**config.mk**
```make
export PLATFORM = asap7
export DESIGN_NAME = pipe_stage
export DESIGN_NICKNAME = d
export VERILOG_FILES = /design/src/rtl/pipe_stage.sv
export SDC_FILE = /design/constraint.sdc
export NUM_CORES = 1
export LEC_CHECK = 0
export BUFFER_PORTS_ARGS = -buffer_cell BUFx2_ASAP7_75t_R
export CELL_PAD_IN_SITES_DETAIL_PLACEMENT = 1
export CELL_PAD_IN_SITES_GLOBAL_PLACEMENT = 1
export CORE_MARGIN = 2.5
export CORE_UTILIZATION = 40
export CORNER = TC
export CTS_BUF_LIST = BUFx8_ASAP7_75t_R
export DETAILED_ROUTE_END_ITERATION = 16
export PLACE_DENSITY_LB_ADDON = 0.1
export SETUP_SLACK_MARGIN = 40.0
export SLEW_MARGIN = 20
export SYNTH_ARGS = -nofsm -noshare
export SYNTH_HDL_FRONTEND = slang
export SYNTH_SLANG_ARGS = --single-unit
```
**constraint.sdc**
```tcl
# times in ps, capacitances in fF
create_clock -name CLK -period 233 [get_ports CLK]
set_input_delay 34.95 -clock CLK [delete_from_list [all_inputs] [get_ports CLK]]
set_output_delay 34.95 -clock CLK [all_outputs]
set_load 0.5 [all_outputs]
```
**src/rtl/pipe_stage.sv**
```systemverilog
// Elastic valid/ready pipeline register with synchronous flush and occupancy report.
// Define PIPE_STAGE_SKID_EN to add a second (skid) entry and a registered in_ready.
module pipe_stage #(
    parameter int               WIDTH  = 32,
    parameter logic [WIDTH-1:0] BUBBLE = '0
) (
    input  logic             CLK,
    input  logic             nRST,
    input  logic             flush,
    input  logic             in_valid,
    output logic             in_ready,
    input  logic [WIDTH-1:0] in_data,
    output logic             out_valid,
    input  logic             out_ready,
    output logic [WIDTH-1:0] out_data,
    output logic [1:0]       occupancy
);

    typedef enum logic [1:0] {
        EMPTY = 2'd0,
        ONE   = 2'd1,
        TWO   = 2'd2
    } state_e;

    state_e           state;
    logic [WIDTH-1:0] main_q;
    logic             accept;
    logic             emit;

    assign emit      = out_valid && out_ready;
    assign accept    = in_valid && in_ready && !flush;
    assign out_valid = (state != EMPTY);
    assign out_data  = out_valid ? main_q : BUBBLE;
    assign occupancy = state;

`ifdef PIPE_STAGE_SKID_EN
    logic [WIDTH-1:0] skid_q;
    logic             ready_q;

    // in_ready comes straight from a flop, so out_ready never reaches upstream combinationally.
    assign in_ready = ready_q;

    // NOTE: sequential state uses non-blocking assignments so every flop samples pre-edge values.
    always_ff @(posedge CLK or negedge nRST) begin
        if (!nRST) begin
            state   <= EMPTY;
            main_q  <= BUBBLE;
            skid_q  <= BUBBLE;
            ready_q <= 1'b1;
        end else if (flush) begin
            state   <= EMPTY;
            skid_q  <= BUBBLE;
            ready_q <= 1'b1;
        end else begin
            case (state)
                EMPTY: begin
                    if (accept) begin
                        main_q <= in_data;
                        state  <= ONE;
                    end
                end
                ONE: begin
                    if (accept && emit) begin
                        main_q <= in_data;
                    end else if (accept) begin
                        // Downstream stalled: park the new entry so main_q stays stable.
                        skid_q  <= in_data;
                        state   <= TWO;
                        ready_q <= 1'b0;
                    end else if (emit) begin
                        state <= EMPTY;
                    end
                end
                TWO: begin
                    if (emit) begin
                        main_q  <= skid_q;
                        skid_q  <= BUBBLE;
                        state   <= ONE;
                        ready_q <= 1'b1;
                    end
                end
                default: begin
                    state   <= EMPTY;
                    ready_q <= 1'b1;
                end
            endcase
        end
    end
`else
    // A slot frees up in the same cycle the held entry leaves.
    assign in_ready = !out_valid || out_ready;

    // NOTE: sequential state uses non-blocking assignments so every flop samples pre-edge values.
    always_ff @(posedge CLK or negedge nRST) begin
        if (!nRST) begin
            state  <= EMPTY;
            main_q <= BUBBLE;
        end else if (flush) begin
            state <= EMPTY;
        end else begin
            case (state)
                EMPTY: begin
                    if (accept) begin
                        main_q <= in_data;
                        state  <= ONE;
                    end
                end
                ONE: begin
                    if (accept) begin
                        main_q <= in_data;
                    end else if (emit) begin
                        state <= EMPTY;
                    end
                end
                default: state <= EMPTY;
            endcase
        end
    end
`endif

endmodule

```
# Yosys cells after proc, flatten, opt, wreduce, memory -nomap -nowiden
# Index checks and enable logic that the tools add are counted.
[totals] out_inout_bits=36 reg_bits=34 in_bits=37 wordCells=24
[op_classes] eq_ne=4 mux=6 bitwise=1 reduce_logical=11
[op_table] op="32-bit 2-to-1 mux" n=1
[op_table] op="3-bit != test (second input constant)" n=3
[op_table] op="2-bit 2-to-1 mux" n=4
[op_table] op="3-bit AND reduction" n=2
[op_table] op="2-bit case mux with 2 select lines" n=1
[op_table] op="1-bit logical AND" n=3
[op_table] op="2-bit by 1-bit == test with 1-bit output (second input constant)" n=1
[op_table] op="1-bit zero test" n=2
[op_table] op="2-bit zero test" n=1
[op_table] op="2-bit nonzero test" n=1
[op_table] op="2-bit OR reduction" n=1
[op_table] op="1-bit logical OR" n=1
[op_table] op="1-bit NOT" n=1

# Logic depth before layout (Yosys ltp)
# Gate-level depths: netlist of the first run.
[depth] ltp_word=8 depth_mapped=6

# Worst setup path before layout of the first run
# Ideal clock, no wire load.
[synth_path] path_type="register to register" start="register state[0], in the netlist occupancy[0]" end="register main_q[0]" path_slack_ps=19.2 stages_incl_launch_ff=7 setup_time_ps=18.7 t_arrival_ps=195.1 path_cell_list="DFFASRHQNx1 -> BUFx6f -> OR2x2 -> BUFx6f -> NAND3x2 -> BUFx6f -> AO21x2"
[synth_via] elab_chain_cells=6
[synth_rtl] element="start: declaration" line="25" source="state_e state;"
[synth_rtl] element="start signal: assignment" line="96" source="state <= EMPTY;"
[synth_rtl] element="start signal: assignment" line="99" source="state <= EMPTY;"
[synth_rtl] element="start signal: assignment" line="105" source="state <= ONE;"
[synth_rtl] element="2-bit nonzero test" line="32" source="assign out_valid = (state != EMPTY);"
[synth_rtl] element="1-bit zero test" line="91" source="assign in_ready = !out_valid || out_ready;"
[synth_rtl] element="1-bit logical OR" line="91"
[synth_rtl] element="1-bit logical AND (2 in a row)" line="31" source="assign accept = in_valid && in_ready && !flush;"
[synth_rtl] element="3-bit AND reduction (no line) (*)"
[synth_rtl] element="end signal: assignment" line="104" source="main_q <= in_data;"
[synth_rtl] element="end signal: assignment" line="110" source="main_q <= in_data;"
[synth_rtl] element="end: declaration" line="26" source="logic [WIDTH-1:0] main_q;"
# Mark *: on every way between the ends. The rest lies on a longest branch, timed or not.
# A chain may end at the register's enable or synchronous reset.

# Worst setup path in the final report of the first run
[layout_path] start="register state[0], in the netlist occupancy[0]" end="output occupancy[0]"
[layout_rtl] element="end: declaration" line="16" source="output logic [1:0] occupancy"
# No word-level cell between the ends.

==> results by group, run 1 <==
Placement
  • Placed cell count: 336
  • GP Congestion: 0.525
  • DP Wirelength: 514 µm
  • Placement Setup Slack: 13.9 ps
  • Number of port buffers: between 70 and 80

Setup path
  • Crit-path max FO: 8
  • Stages on the worst setup path: 4
  • Setup crit start kind: flip-flop
  • Critical path required time: 198 ps
  • CP cell instances: BUFx3, BUFx6f, INVx1, BUFx2
  • Crit Path Category: flip-flop to output pin
  • Critical path endpoint category: output pin
  • CP arrival: between 150 and 200 ps
  • WP buf/inv: 4
  • Critical path's slowest cell: DFFASRHQNx1
  • Reg2Reg Setup Slack: 12 ps
  • Reg2Reg Depth: 5
  • FF-to-FF End: main_q[29]
  • Delay-heaviest family, CP: buffers and inverters
  • CP peak stage delay: between 60 and 70 ps
  • R2r startpoint: occupancy[0]

Synth
  • Ys Warns: 1
  • Synthesized cell area: 25.9 µm²
  • Synth cell types: 14
  • Mapped Cells: 189
  • Flops & latches, synth: 33
  • Mapped Avg Cell Area: 0.137 µm²
  • Sequential area share after synthesis: 0.484

Timing
  • Final setup viols: 8
  • Final hold violation count: 0
  • Relative slew slack: 0.541
  • Tcrit/Tclk final: 1.00
  • Layout Skew: 1.81 ps
  • Final setup margin: -1.11 ps
  • Final min period: approximately 230 ps
  • Setup TNS: -4.82 ps
  • Worst slew pin tran: 147 ps
  • Fmax: ~4300 MHz
  • RSZ-0062 raised after global routing: yes
  • Max Slew Vio Count: 0
  • Hold_ws: roughly 11 ps

Die
  • Starting Density: 0.413
  • Die Height: 13.0 µm
  • Die X: ~13 µm
  • Core footprint: approximately 63 µm²
  • Die area: 170 µm²
  • # rows: 29
  • I/O pin total: 73

Finish
  • Finished Layout Cells: 355
  • Commonest non-fill, non-tap cell in the layout: BUFx2
  • Sequential cell area: ~13 µm²
  • Fill count: 481
  • Area Growth Syn to Fin: 39.1%
  • Utilization after layout: 0.575
  • Share of post-route cells with drive strength above 1: 0.428
  • # nets final: roughly 330
  • Footprint of the multi-input gates: 9.91 µm²
  • Diode count: 0
  • Commonest cells after routing, fill and taps aside: 55 x BUFx2, 38 x INVx1, 33 x DFFASRHQNx1, 33 x TIEHIx1, 32 x AND4x1

Global route
  • Largest net degree at the start of global routing: 35
  • Global-route wire length before repair: 1090 µm
  • Overall global routing resource usage: 0.0513
  • Vias in the first global route: about 2,000
  • Congestion Overflow GR: 0

Detailed routing
  • Routed via count: 1,969
  • Post-DRT Antenna Nets: 0
  • Vias per cell: 5.55
  • WL final: 725 µm
  • Drt drc: 0
  • DRT Pass-1 Iters: 4
  • 1st-iter DRT viols: 75
  • DR WL/cell: about 2.0 µm

CTS
  • CTS H-tree depth: 2
  • Clock Tree Root: BUFx8
  • Reg clk slew, reported paths: 14 ps
  • CTS tree: done
  • Num Clock Sinks: 33
  • Clk buf depth: 2
  • Worst-skew pair later-pin latency: between 40 and 50 ps
  • TritonCTS Buffers: 5

Outcome
  • Status: finished, violations left
  • Failing checks: setup timing

Power and ir drop
  • Pwr dens: 12,000 nW/µm²
  • Static leakage: 27.2 nW
  • Worst-case vdd ir drop: 3.71 mV

Worst hold path
  • HP Class: input pin to async pin

Job
  • Max cap viols: 0
==> layer usage <==
layer	part of all wire	track usage	routed length, µm	up-vias
M7	0	0	0	-
M6	0	0	0	0
M5	0.090	0.0259	65	0
M4	0.14	0.0372	101	48
M3	0.44	0.0946	319	114
M2	0.33	0.0960	238	1021
M1	-	-	-	786
==> power by group <==
part | switching, mW | total (mW) | internal [mW]
registers | 0.0198 | 0.185 | 0.165
logic | 0.0504 | 0.113 | 0.0629
clock network | 0.0579 | 0.133 | 0.0752
total | 0.128 | 0.431 | 0.303
==> worst max-delay path by stage <==
| stage | from | to | slack, ps |
|---|---|---|---|
| final | occupancy[0] | occupancy[0] | -1 |
| after global routing | occupancy[0] | occupancy[0] | -9 |
| after CTS | occupancy[0] | occupancy[0] | 1 |
| after detailed placement | occupancy[0] | main_q[17] | 14 |
| after global placement | occupancy[0] | main_q[23] | 18 |
| after floorplan | occupancy[0] | main_q[0] | 24 |
==> Yosys cell counts <==
master / instances / area, µm²
INVx1: 35 / 1.53
AO21x2: 30 / 3.06
BUFx6f: 6 / 0.875
AND4x1: 32 / 3.27
NAND3x2: 1 / 0.292
AOI21x1: 1 / 0.117
BUFx3: 2 / 0.175
TIEHIx1: 1 / 0.0437
OR2x2: 1 / 0.0875
TIELOx1: 1 / 0.0437
DFFASRHQNx1: 33 / 12.5
NOR2x1: 32 / 2.80
BUFx2: 12 / 0.875
AO21x1: 2 / 0.175
==> flip-flops by register name, summed over array words and instances (netlist names) <==
signal	flops
main_q	32
occupancy	1
==> logic make-up (layout without fill, tap and decap cells) <==
logic type,Yosys count,count (layout),share of synthesized area
other,2,34,0.00338
buffers and inverters,55,131,0.134
flip-flops,33,33,0.484
AND/OR/NAND/NOR,66,66,0.249
AO/OA/AOI/OAI,33,33,0.130
==> stage by stage <==
| stage | power [mW] | instance area, µm² |
|---|---|---|
| after CTS | 0.427 | 34.9 |
| after global placement | 0.288 | 32.9 |
| final | 0.431 | 36.0 |
| after global routing | 0.448 | 36.0 |
| after floorplan | 0.258 | 27.3 |
| after detailed placement | 0.289 | 32.9 |
==> repair_timing <==
action / CTS / global route
pin swaps: 1 / 3
setup endpoints to repair: 67 / 67
gates cloned: 2 / 3
hold buffers: 1 / 0
endpoints found under the hold margin: 1 / 0
setup buffers: 3 / 2
gates resized for setup: 12 / 29
==> cell type report <==
| class | count | area share |
|---|---|---|
| well taps | 58 | 0.0470 |
| clock inverters | 3 | 0.00365 |
| flip-flops and latches | 33 | 0.348 |
| repair buffers | 88 | 0.217 |
| inverters | 35 | 0.0426 |
| multi-input cells | 99 | 0.276 |
| clock buffers | 5 | 0.0243 |
| tie cells | 34 | 0.0414 |
(Power assumes the default switching activity.)
==> run 2, diff against run 1 <==
--- a/config.mk
+++ b/config.mk
@@ -5,14 +5,14 @@
 export SDC_FILE = /design/constraint.sdc
 export NUM_CORES = 1
 export LEC_CHECK = 0
-export BUFFER_PORTS_ARGS = -buffer_cell BUFx2_ASAP7_75t_R
 export CELL_PAD_IN_SITES_DETAIL_PLACEMENT = 1
 export CELL_PAD_IN_SITES_GLOBAL_PLACEMENT = 1
 export CORE_MARGIN = 2.5
-export CORE_UTILIZATION = 40
+export CORE_UTILIZATION = 49
 export CORNER = TC
 export CTS_BUF_LIST = BUFx8_ASAP7_75t_R
 export DETAILED_ROUTE_END_ITERATION = 16
+export DONT_BUFFER_PORTS = 1
 export PLACE_DENSITY_LB_ADDON = 0.1
 export SETUP_SLACK_MARGIN = 40.0
 export SLEW_MARGIN = 20
==> run 2 against run 1 <==
Net effect:
- the run now ends clean
- sequential power hardly changed
- utilization up 1.2 points
- hold slack got worse by 5.9 ps
- largest power group unchanged
==> results by group, run 2 (synthesized netlist as in run 1, its figures left out) <==
Die
  • Die X: 12.3 µm (was 13.0 µm)
  • Starting Density: 0.513 (was 0.413)
  • Die Height: 12.3 µm (was 13.0 µm)
  • Core footprint: 50.4 µm² (was 62.6 µm²)
  • I/O pin total: 73 (unchanged)
  • # rows: 26 (was 29)
  • Die area: 150 µm² (was 170 µm²)

Setup path
  • Reg2Reg Depth: 4 (was 5)
  • Critical path required time: 198 ps (about the same)
  • R2r startpoint: occupancy[0] (unchanged)
  • Critical path endpoint category: output pin (unchanged)
  • Reg2Reg Setup Slack: 28 ps (was 12 ps)
  • Crit-path max FO: 9 (was 8)
  • FF-to-FF End: main_q[26] (was main_q[29])
  • Setup crit start kind: flip-flop (unchanged)
  • CP arrival: 179 ps (was 199 ps)
  • Crit Path Category: flip-flop to output pin (unchanged)

Timing
  • Setup TNS: 0 ps (was -4.82 ps)
  • Final setup margin: 19.2 ps (was -1.11 ps)
  • Hold_ws: 5.36 ps (was 11.3 ps)
  • Final hold violation count: 0 (unchanged)
  • Max Slew Vio Count: 0 (unchanged)
  • Fmax: 4680 MHz (was 4270 MHz)
  • Final setup viols: 0 (was 8)
  • Worst slew pin tran: 151 ps (was 147 ps)
  • RSZ-0062 raised after global routing: yes (unchanged)
  • Relative slew slack: 0.528 (was 0.541)
  • Final min period: 214 ps (was 234 ps)
  • Layout Skew: 1.52 ps (was 1.81 ps)
  • Tcrit/Tclk final: 0.917 (was 1.00)

Finish
  • # nets final: 257 (was 333)
  • Utilization after layout: 0.587 (was 0.575)
  • Top reg by flops: main_q (unchanged)
  • Fill count: 390 (was 481)
  • Max reg flops: 32 (unchanged)
  • Fin area: 29.6 µm² (was 36.0 µm²)
  • Commonest non-fill, non-tap cell in the layout: INVx1 (was BUFx2)
  • Commonest cells after routing, fill and taps aside: 35 x INVx1, 33 x DFFASRHQNx1, 33 x TIEHIx1 (was 55 x BUFx2, 38 x INVx1, 33 x DFFASRHQNx1, 33 x TIEHIx1, 32 x AND4x1)
  • Share of post-route cells with drive strength above 1: 0.232 (was 0.428)
  • Finished Layout Cells: 272 (was 355)
  • Diode count: 0 (unchanged)
  • Area Growth Syn to Fin: 14.5% (was 39.1%)

CTS
  • TritonCTS Buffers: 5 (unchanged)
  • Worst-skew pair later-pin latency: 46 ps (about the same)
  • Reg clk slew, reported paths: 14 ps (about the same)
  • Clock Tree Root: BUFx8 (unchanged)
  • Num Clock Sinks: 33 (unchanged)
  • Clk buf depth: 2 (unchanged)
  • CTS tree: done (unchanged)
  • CTS H-tree depth: 2 (unchanged)

Global route
  • Overall global routing resource usage: 0.0552 (was 0.0513)
  • Vias in the first global route: 1,821 (was 2,042)
  • Congestion Overflow GR: 0 (unchanged)
  • Largest net degree at the start of global routing: 35 (unchanged)
  • Global-route wire length before repair: 1020 µm (was 1090 µm)

Detailed routing
  • WL final: 695 µm (was 725 µm)
  • DR WL/cell: 2.56 µm (was 2.04 µm)
  • Routed via count: 1,821 (was 1,969)
  • Post-DRT Antenna Nets: 0 (unchanged)
  • Vias per cell: 6.69 (was 5.55)
  • 1st-iter DRT viols: 89 (was 75)
  • DRT Pass-1 Iters: 3 (was 4)
  • Drt drc: 0 (unchanged)

Power and ir drop
  • Design Power: 0.410 mW (was 0.431 mW)
  • Pwr dens: 13,900 nW/µm² (was 12,000 nW/µm²)
  • Worst-case vdd ir drop: 2.96 mV (was 3.71 mV)
  • Static leakage: 18.1 nW (was 27.2 nW)

Worst hold path
  • Hold depth: 2
  • HP Start: in_data[18]
  • Hold Path End: main_q[18]
  • HP Class: input pin to flip-flop (was input pin to async pin)

Placement
  • DP Wirelength: 513 µm (was 514 µm)
  • GP Congestion: 0.548 (was 0.525)
  • Number of port buffers: 0 (was 71)
  • Placed cell count: 258 (was 336)
  • Area after DPL: 27.3 µm² (was 32.9 µm²)
  • Placement Setup Slack: 24.7 ps (was 13.9 ps)

Job
  • Max cap viols: 0 (unchanged)

Outcome
  • Status: finished clean (was finished, violations left)
run 2: cell types whose count changed in the layout (fill, tap and decap cells not counted), sizes merged:
cell,before,now
BUF,93,17
INV,38,36
NAND3,1,2
run 2: report_power, final:
part           switching (mW)  internal, mW
clock network          0.0558        0.0879
registers              0.0191         0.165
logic                  0.0422        0.0398
total                   0.117         0.293
run 2: cell type report:
cell class	instances	area [µm²]	share of cell area
Inverter	35	1.55	0.0522
Sequential cell	33	12.5	0.423
Clock buffer	6	1.05	0.0355
Tie cell	34	1.49	0.0502
Clock inverter	1	0.0437	0.00148
Tap cell	52	1.52	0.0512
Timing Repair Buffer	11	1.36	0.0458
Multi-Input combinational cell	100	10.1	0.341
run 2: worst max-delay path, stage by stage (launching register included):
cell	delay, ps
DFFASRHQNx1	60
OR2x2	42
BUFx6f	29
run 2: layer usage:
layer | vias up | GRT usage | wire length, µm
M1 | 634 | - | -
M2 | 989 | 0.0964 | 216
M3 | 147 | 0.101 | 302
M4 | 51 | 0.0391 | 100
M5 | 0 | 0.0375 | 76
M6 | 0 | 0 | 0
M7 | - | 0 | 0
run 2: repair_timing:
item                       4_1_cts  5_1_grt
resized for setup               13        4
hold endpoints to repair        34        0
setup buffers                    1        0
pin swaps                        0        1
hold buffers                     3        0
setup endpoints to repair       67       67
cloned                           2        1
run 2: how the worst max path moves through the flow:
stage | startpoint | end | slack [ps] | cells past startpoint
global route | occupancy[0] | out_data[12] | 13 | 3
global placement | occupancy[0] | main_q[24] | 30 | 3
CTS | occupancy[0] | out_data[22] | 20 | 3
finish | occupancy[0] | in_ready | 19 | 2
detailed placement | occupancy[0] | main_q[20] | 25 | 3
floorplan | occupancy[0] | main_q[0] | 24 | 6
==> run 3, diff against run 2 <==
--- a/config.mk
+++ b/config.mk
@@ -8,9 +8,8 @@
 export CELL_PAD_IN_SITES_DETAIL_PLACEMENT = 1
 export CELL_PAD_IN_SITES_GLOBAL_PLACEMENT = 1
 export CORE_MARGIN = 2.5
-export CORE_UTILIZATION = 49
+export CORE_UTILIZATION = 48
 export CORNER = TC
-export CTS_BUF_LIST = BUFx8_ASAP7_75t_R
 export DETAILED_ROUTE_END_ITERATION = 16
 export DONT_BUFFER_PORTS = 1
 export PLACE_DENSITY_LB_ADDON = 0.1
==> run 3 against run 2 <==
Net effect:
- first-iteration DRC count decreased by 62%
- largest cell class unchanged
- sequential share of layout area down 5.2 points
- critical path depth rose by 5
- highest routed layer unchanged
- setup slack got worse by 17 ps
==> results by group, run 3 (synthesized netlist as in run 1, its figures left out) <==
Detailed routing
  • 1st-iter DRT viols: 34 (was 89)
  • Post-DRT Antenna Nets: 0 (unchanged)
  • Routed via count: 2,025 (was 1,821)
  • WL final: 793 µm (was 695 µm)
  • DR WL/cell: 2.52 µm (was 2.56 µm)
  • DRT Pass-1 Iters: 2 (was 3)
  • Vias per cell: 6.43 (was 6.69)
  • Drt drc: 0 (unchanged)

Timing
  • Relative slew slack: 0.535 (was 0.528)
  • Layout Skew: 2.63 ps (was 1.52 ps)
  • Final min period: 231 ps (was 214 ps)
  • RSZ-0062 raised after global routing: yes (unchanged)
  • Max Slew Vio Count: 0 (unchanged)
  • Fmax: 4330 MHz (was 4680 MHz)
  • Tcrit/Tclk final: 0.992 (was 0.917)
  • Final setup margin: 1.94 ps (was 19.2 ps)
  • Worst slew pin tran: 149 ps (was 151 ps)
  • Setup TNS: 0 ps (unchanged)
  • Final hold violation count: 0 (unchanged)
  • Final setup viols: 0 (unchanged)

Setup path
  • Setup crit start kind: flip-flop (unchanged)
  • Critical path required time: 268 ps (was 198 ps)
  • CP arrival: 266 ps (was 179 ps)
  • Reg2Reg Setup Slack: 2 ps (was 28 ps)
  • FF-to-FF End: main_q[20] (was main_q[26])
  • Crit-path max FO: 5 (was 9)
  • Reg2Reg Depth: 7 (was 4)
  • R2r startpoint: occupancy[0] (unchanged)
  • Crit Path Category: flip-flop to flip-flop (was flip-flop to output pin)
  • Critical path endpoint category: flip-flop (was output pin)

Finish
  • Diode count: 0 (unchanged)
  • Fin area: 33.8 µm² (was 29.6 µm²)
  • Max reg flops: 32 (unchanged)
  • Share of post-route cells with drive strength above 1: 0.365 (was 0.232)
  • Area Growth Syn to Fin: 30.6% (was 14.5%)
  • Fill count: 411 (was 390)
  • Finished Layout Cells: 315 (was 272)
  • Top reg by flops: main_q (unchanged)
  • # nets final: 300 (was 257)
  • Commonest non-fill, non-tap cell in the layout: BUFx2 (was INVx1)
  • Commonest cells after routing, fill and taps aside: 44 x BUFx2, 35 x INVx1, 33 x DFFASRHQNx1, 33 x TIEHIx1, 32 x AND4x1 (was 35 x INVx1, 33 x DFFASRHQNx1, 33 x TIEHIx1)

Power and ir drop
  • Pwr dens: 11,300 nW/µm² (was 13,900 nW/µm²)
  • Worst-case vdd ir drop: 2.93 mV (was 2.96 mV)
  • Combinational fraction of design power: 0.271 (was 0.200)
  • P_int: 0.258 mW (was 0.293 mW)
  • Static leakage: 23.4 nW (was 18.1 nW)
  • Psw: 0.122 mW (was 0.117 mW)
  • Sw Share: 0.322 (was 0.286)
  • Reg power frac: 0.483 (was 0.449)
  • Design Power: 0.380 mW (was 0.410 mW)
  • Clock power frac: 0.247 (was 0.351)

Die
  • Die area: 152 µm² (was 150 µm²)
  • # rows: 26 (unchanged)
  • I/O pin total: 73 (unchanged)
  • Starting Density: 0.505 (was 0.513)
  • Die Height: 12.3 µm (about the same)
  • Core footprint: 51.2 µm² (was 50.4 µm²)
  • Die X: 12.3 µm (about the same)

Worst hold path
  • Hold Path End: main_q[12] (was main_q[18])
  • HP Start: in_valid (was in_data[18])
  • Hold depth: 2 (unchanged)
  • HP Class: input pin to flip-flop (unchanged)

CTS
  • Clk buf depth: 2 (unchanged)
  • Worst-skew pair later-pin latency: 49 ps (was 46 ps)
  • Clock Tree Root: BUFx2 (was BUFx8)
  • CTS tree: done (unchanged)
  • CTS H-tree depth: 2 (unchanged)
  • Num Clock Sinks: 33 (unchanged)
  • Reg clk slew, reported paths: 32 ps (was 14 ps)
  • TritonCTS Buffers: 5 (unchanged)

Placement
  • Placement Setup Slack: 24.2 ps (was 24.7 ps)
  • Number of port buffers: 0 (unchanged)
  • Area after DPL: 27.3 µm² (about the same)
  • GP Congestion: 0.534 (was 0.548)
  • DP Wirelength: 488 µm (was 513 µm)
  • Placed cell count: 257 (was 258)

Global route
  • Congestion Overflow GR: 0 (unchanged)
  • Global-route wire length before repair: 1050 µm (was 1020 µm)
  • Overall global routing resource usage: 0.0550 (was 0.0552)
  • Largest net degree at the start of global routing: 35 (unchanged)
  • Vias in the first global route: 1,960 (was 1,821)

Job
  • Max cap viols: 0 (unchanged)

Outcome
  • Status: finished clean (unchanged)
-- run 3: changes by cell type in the layout (fill, tap and decap cells not counted), moves of 2 or more --
cell / change
BUFx2: +41
NOR2x2: +2
NOR2x1: -2
BUFx6f: +3
BUFx8: -5
BUFx12f: +3
NAND3x2: +2
-- run 3: how the worst max path moves through the flow --
stage / endpoint / slack [ps] / from / cells past startpoint
finish: main_q[20] / 2 / occupancy[0] / 7
global route: main_q[7] / -1 / occupancy[0] / 7
floorplan: main_q[0] / 24 / occupancy[0] / 6
global placement: main_q[15] / 31 / occupancy[0] / 3
CTS: main_q[0] / 11 / occupancy[0] / 3
detailed placement: main_q[18] / 24 / occupancy[0] / 3
-- run 3: cell type report --
type / count / area, µm² / area share
sequential: 33 / 12.5 / 0.371
multi-input combinational: 102 / 10.9 / 0.322
timing repair buffer: 52 / 5.22 / 0.155
inverter: 35 / 1.53 / 0.0454
tap: 52 / 1.52 / 0.0449
tie: 34 / 1.49 / 0.0441
clock buffer: 7 / 0.612 / 0.0181
-- run 3: power by group through the flow --
stage / clock, mW / combinational (mW) / sequential, mW
global route: 0.0994 / 0.109 / 0.185
CTS: 0.0938 / 0.0890 / 0.183
detailed placement: 0 / 0.0727 / 0.187
floorplan: 0 / 0.0738 / 0.184
finish: 0.0939 / 0.103 / 0.183
global placement: 0 / 0.0713 / 0.186
-- run 3: timing repair --
action / in CTS / in global routing
resized for setup: 8 / 25
hold buffers: 37 / 1
setup endpoints to repair: 67 / 67
gates cloned: 1 / 7
pin swaps: 1 / 21
setup buffers: 0 / 5
endpoints found under the hold margin: 66 / 2
-- run 3: critical path, cell delays in order (launching register included) --
cell,delay [ps]
DFFASRHQNx1,59
BUFx3,26
OR2x6,26
BUFx6f,19
BUFx12f,18
BUFx12f,16
AND4x1,31
AO21x2,18
-- run 3: layer usage --
layer | global-route usage | wire [µm] | share of wire | vias to the layer above
M2 | 0.0914 | 241 | 0.30 | 1068
M3 | 0.112 | 386 | 0.49 | 183
M5 | 0.0290 | 55 | 0.069 | 0
M7 | 0 | 0 | 0 | -
M4 | 0.0384 | 110 | 0.14 | 51
M6 | 0 | 0 | 0 | 0
M1 | - | - | - | 723
-- run 3: stage by stage --
stage | hold WS (ps) | utilization
CTS | -2.08 | 0.604
finish | 2.98 | 0.660
global placement | 14.9 | 0.532
detailed placement | 15.0 | 0.532
floorplan | 13.8 | -
global route | -2.49 | 0.660
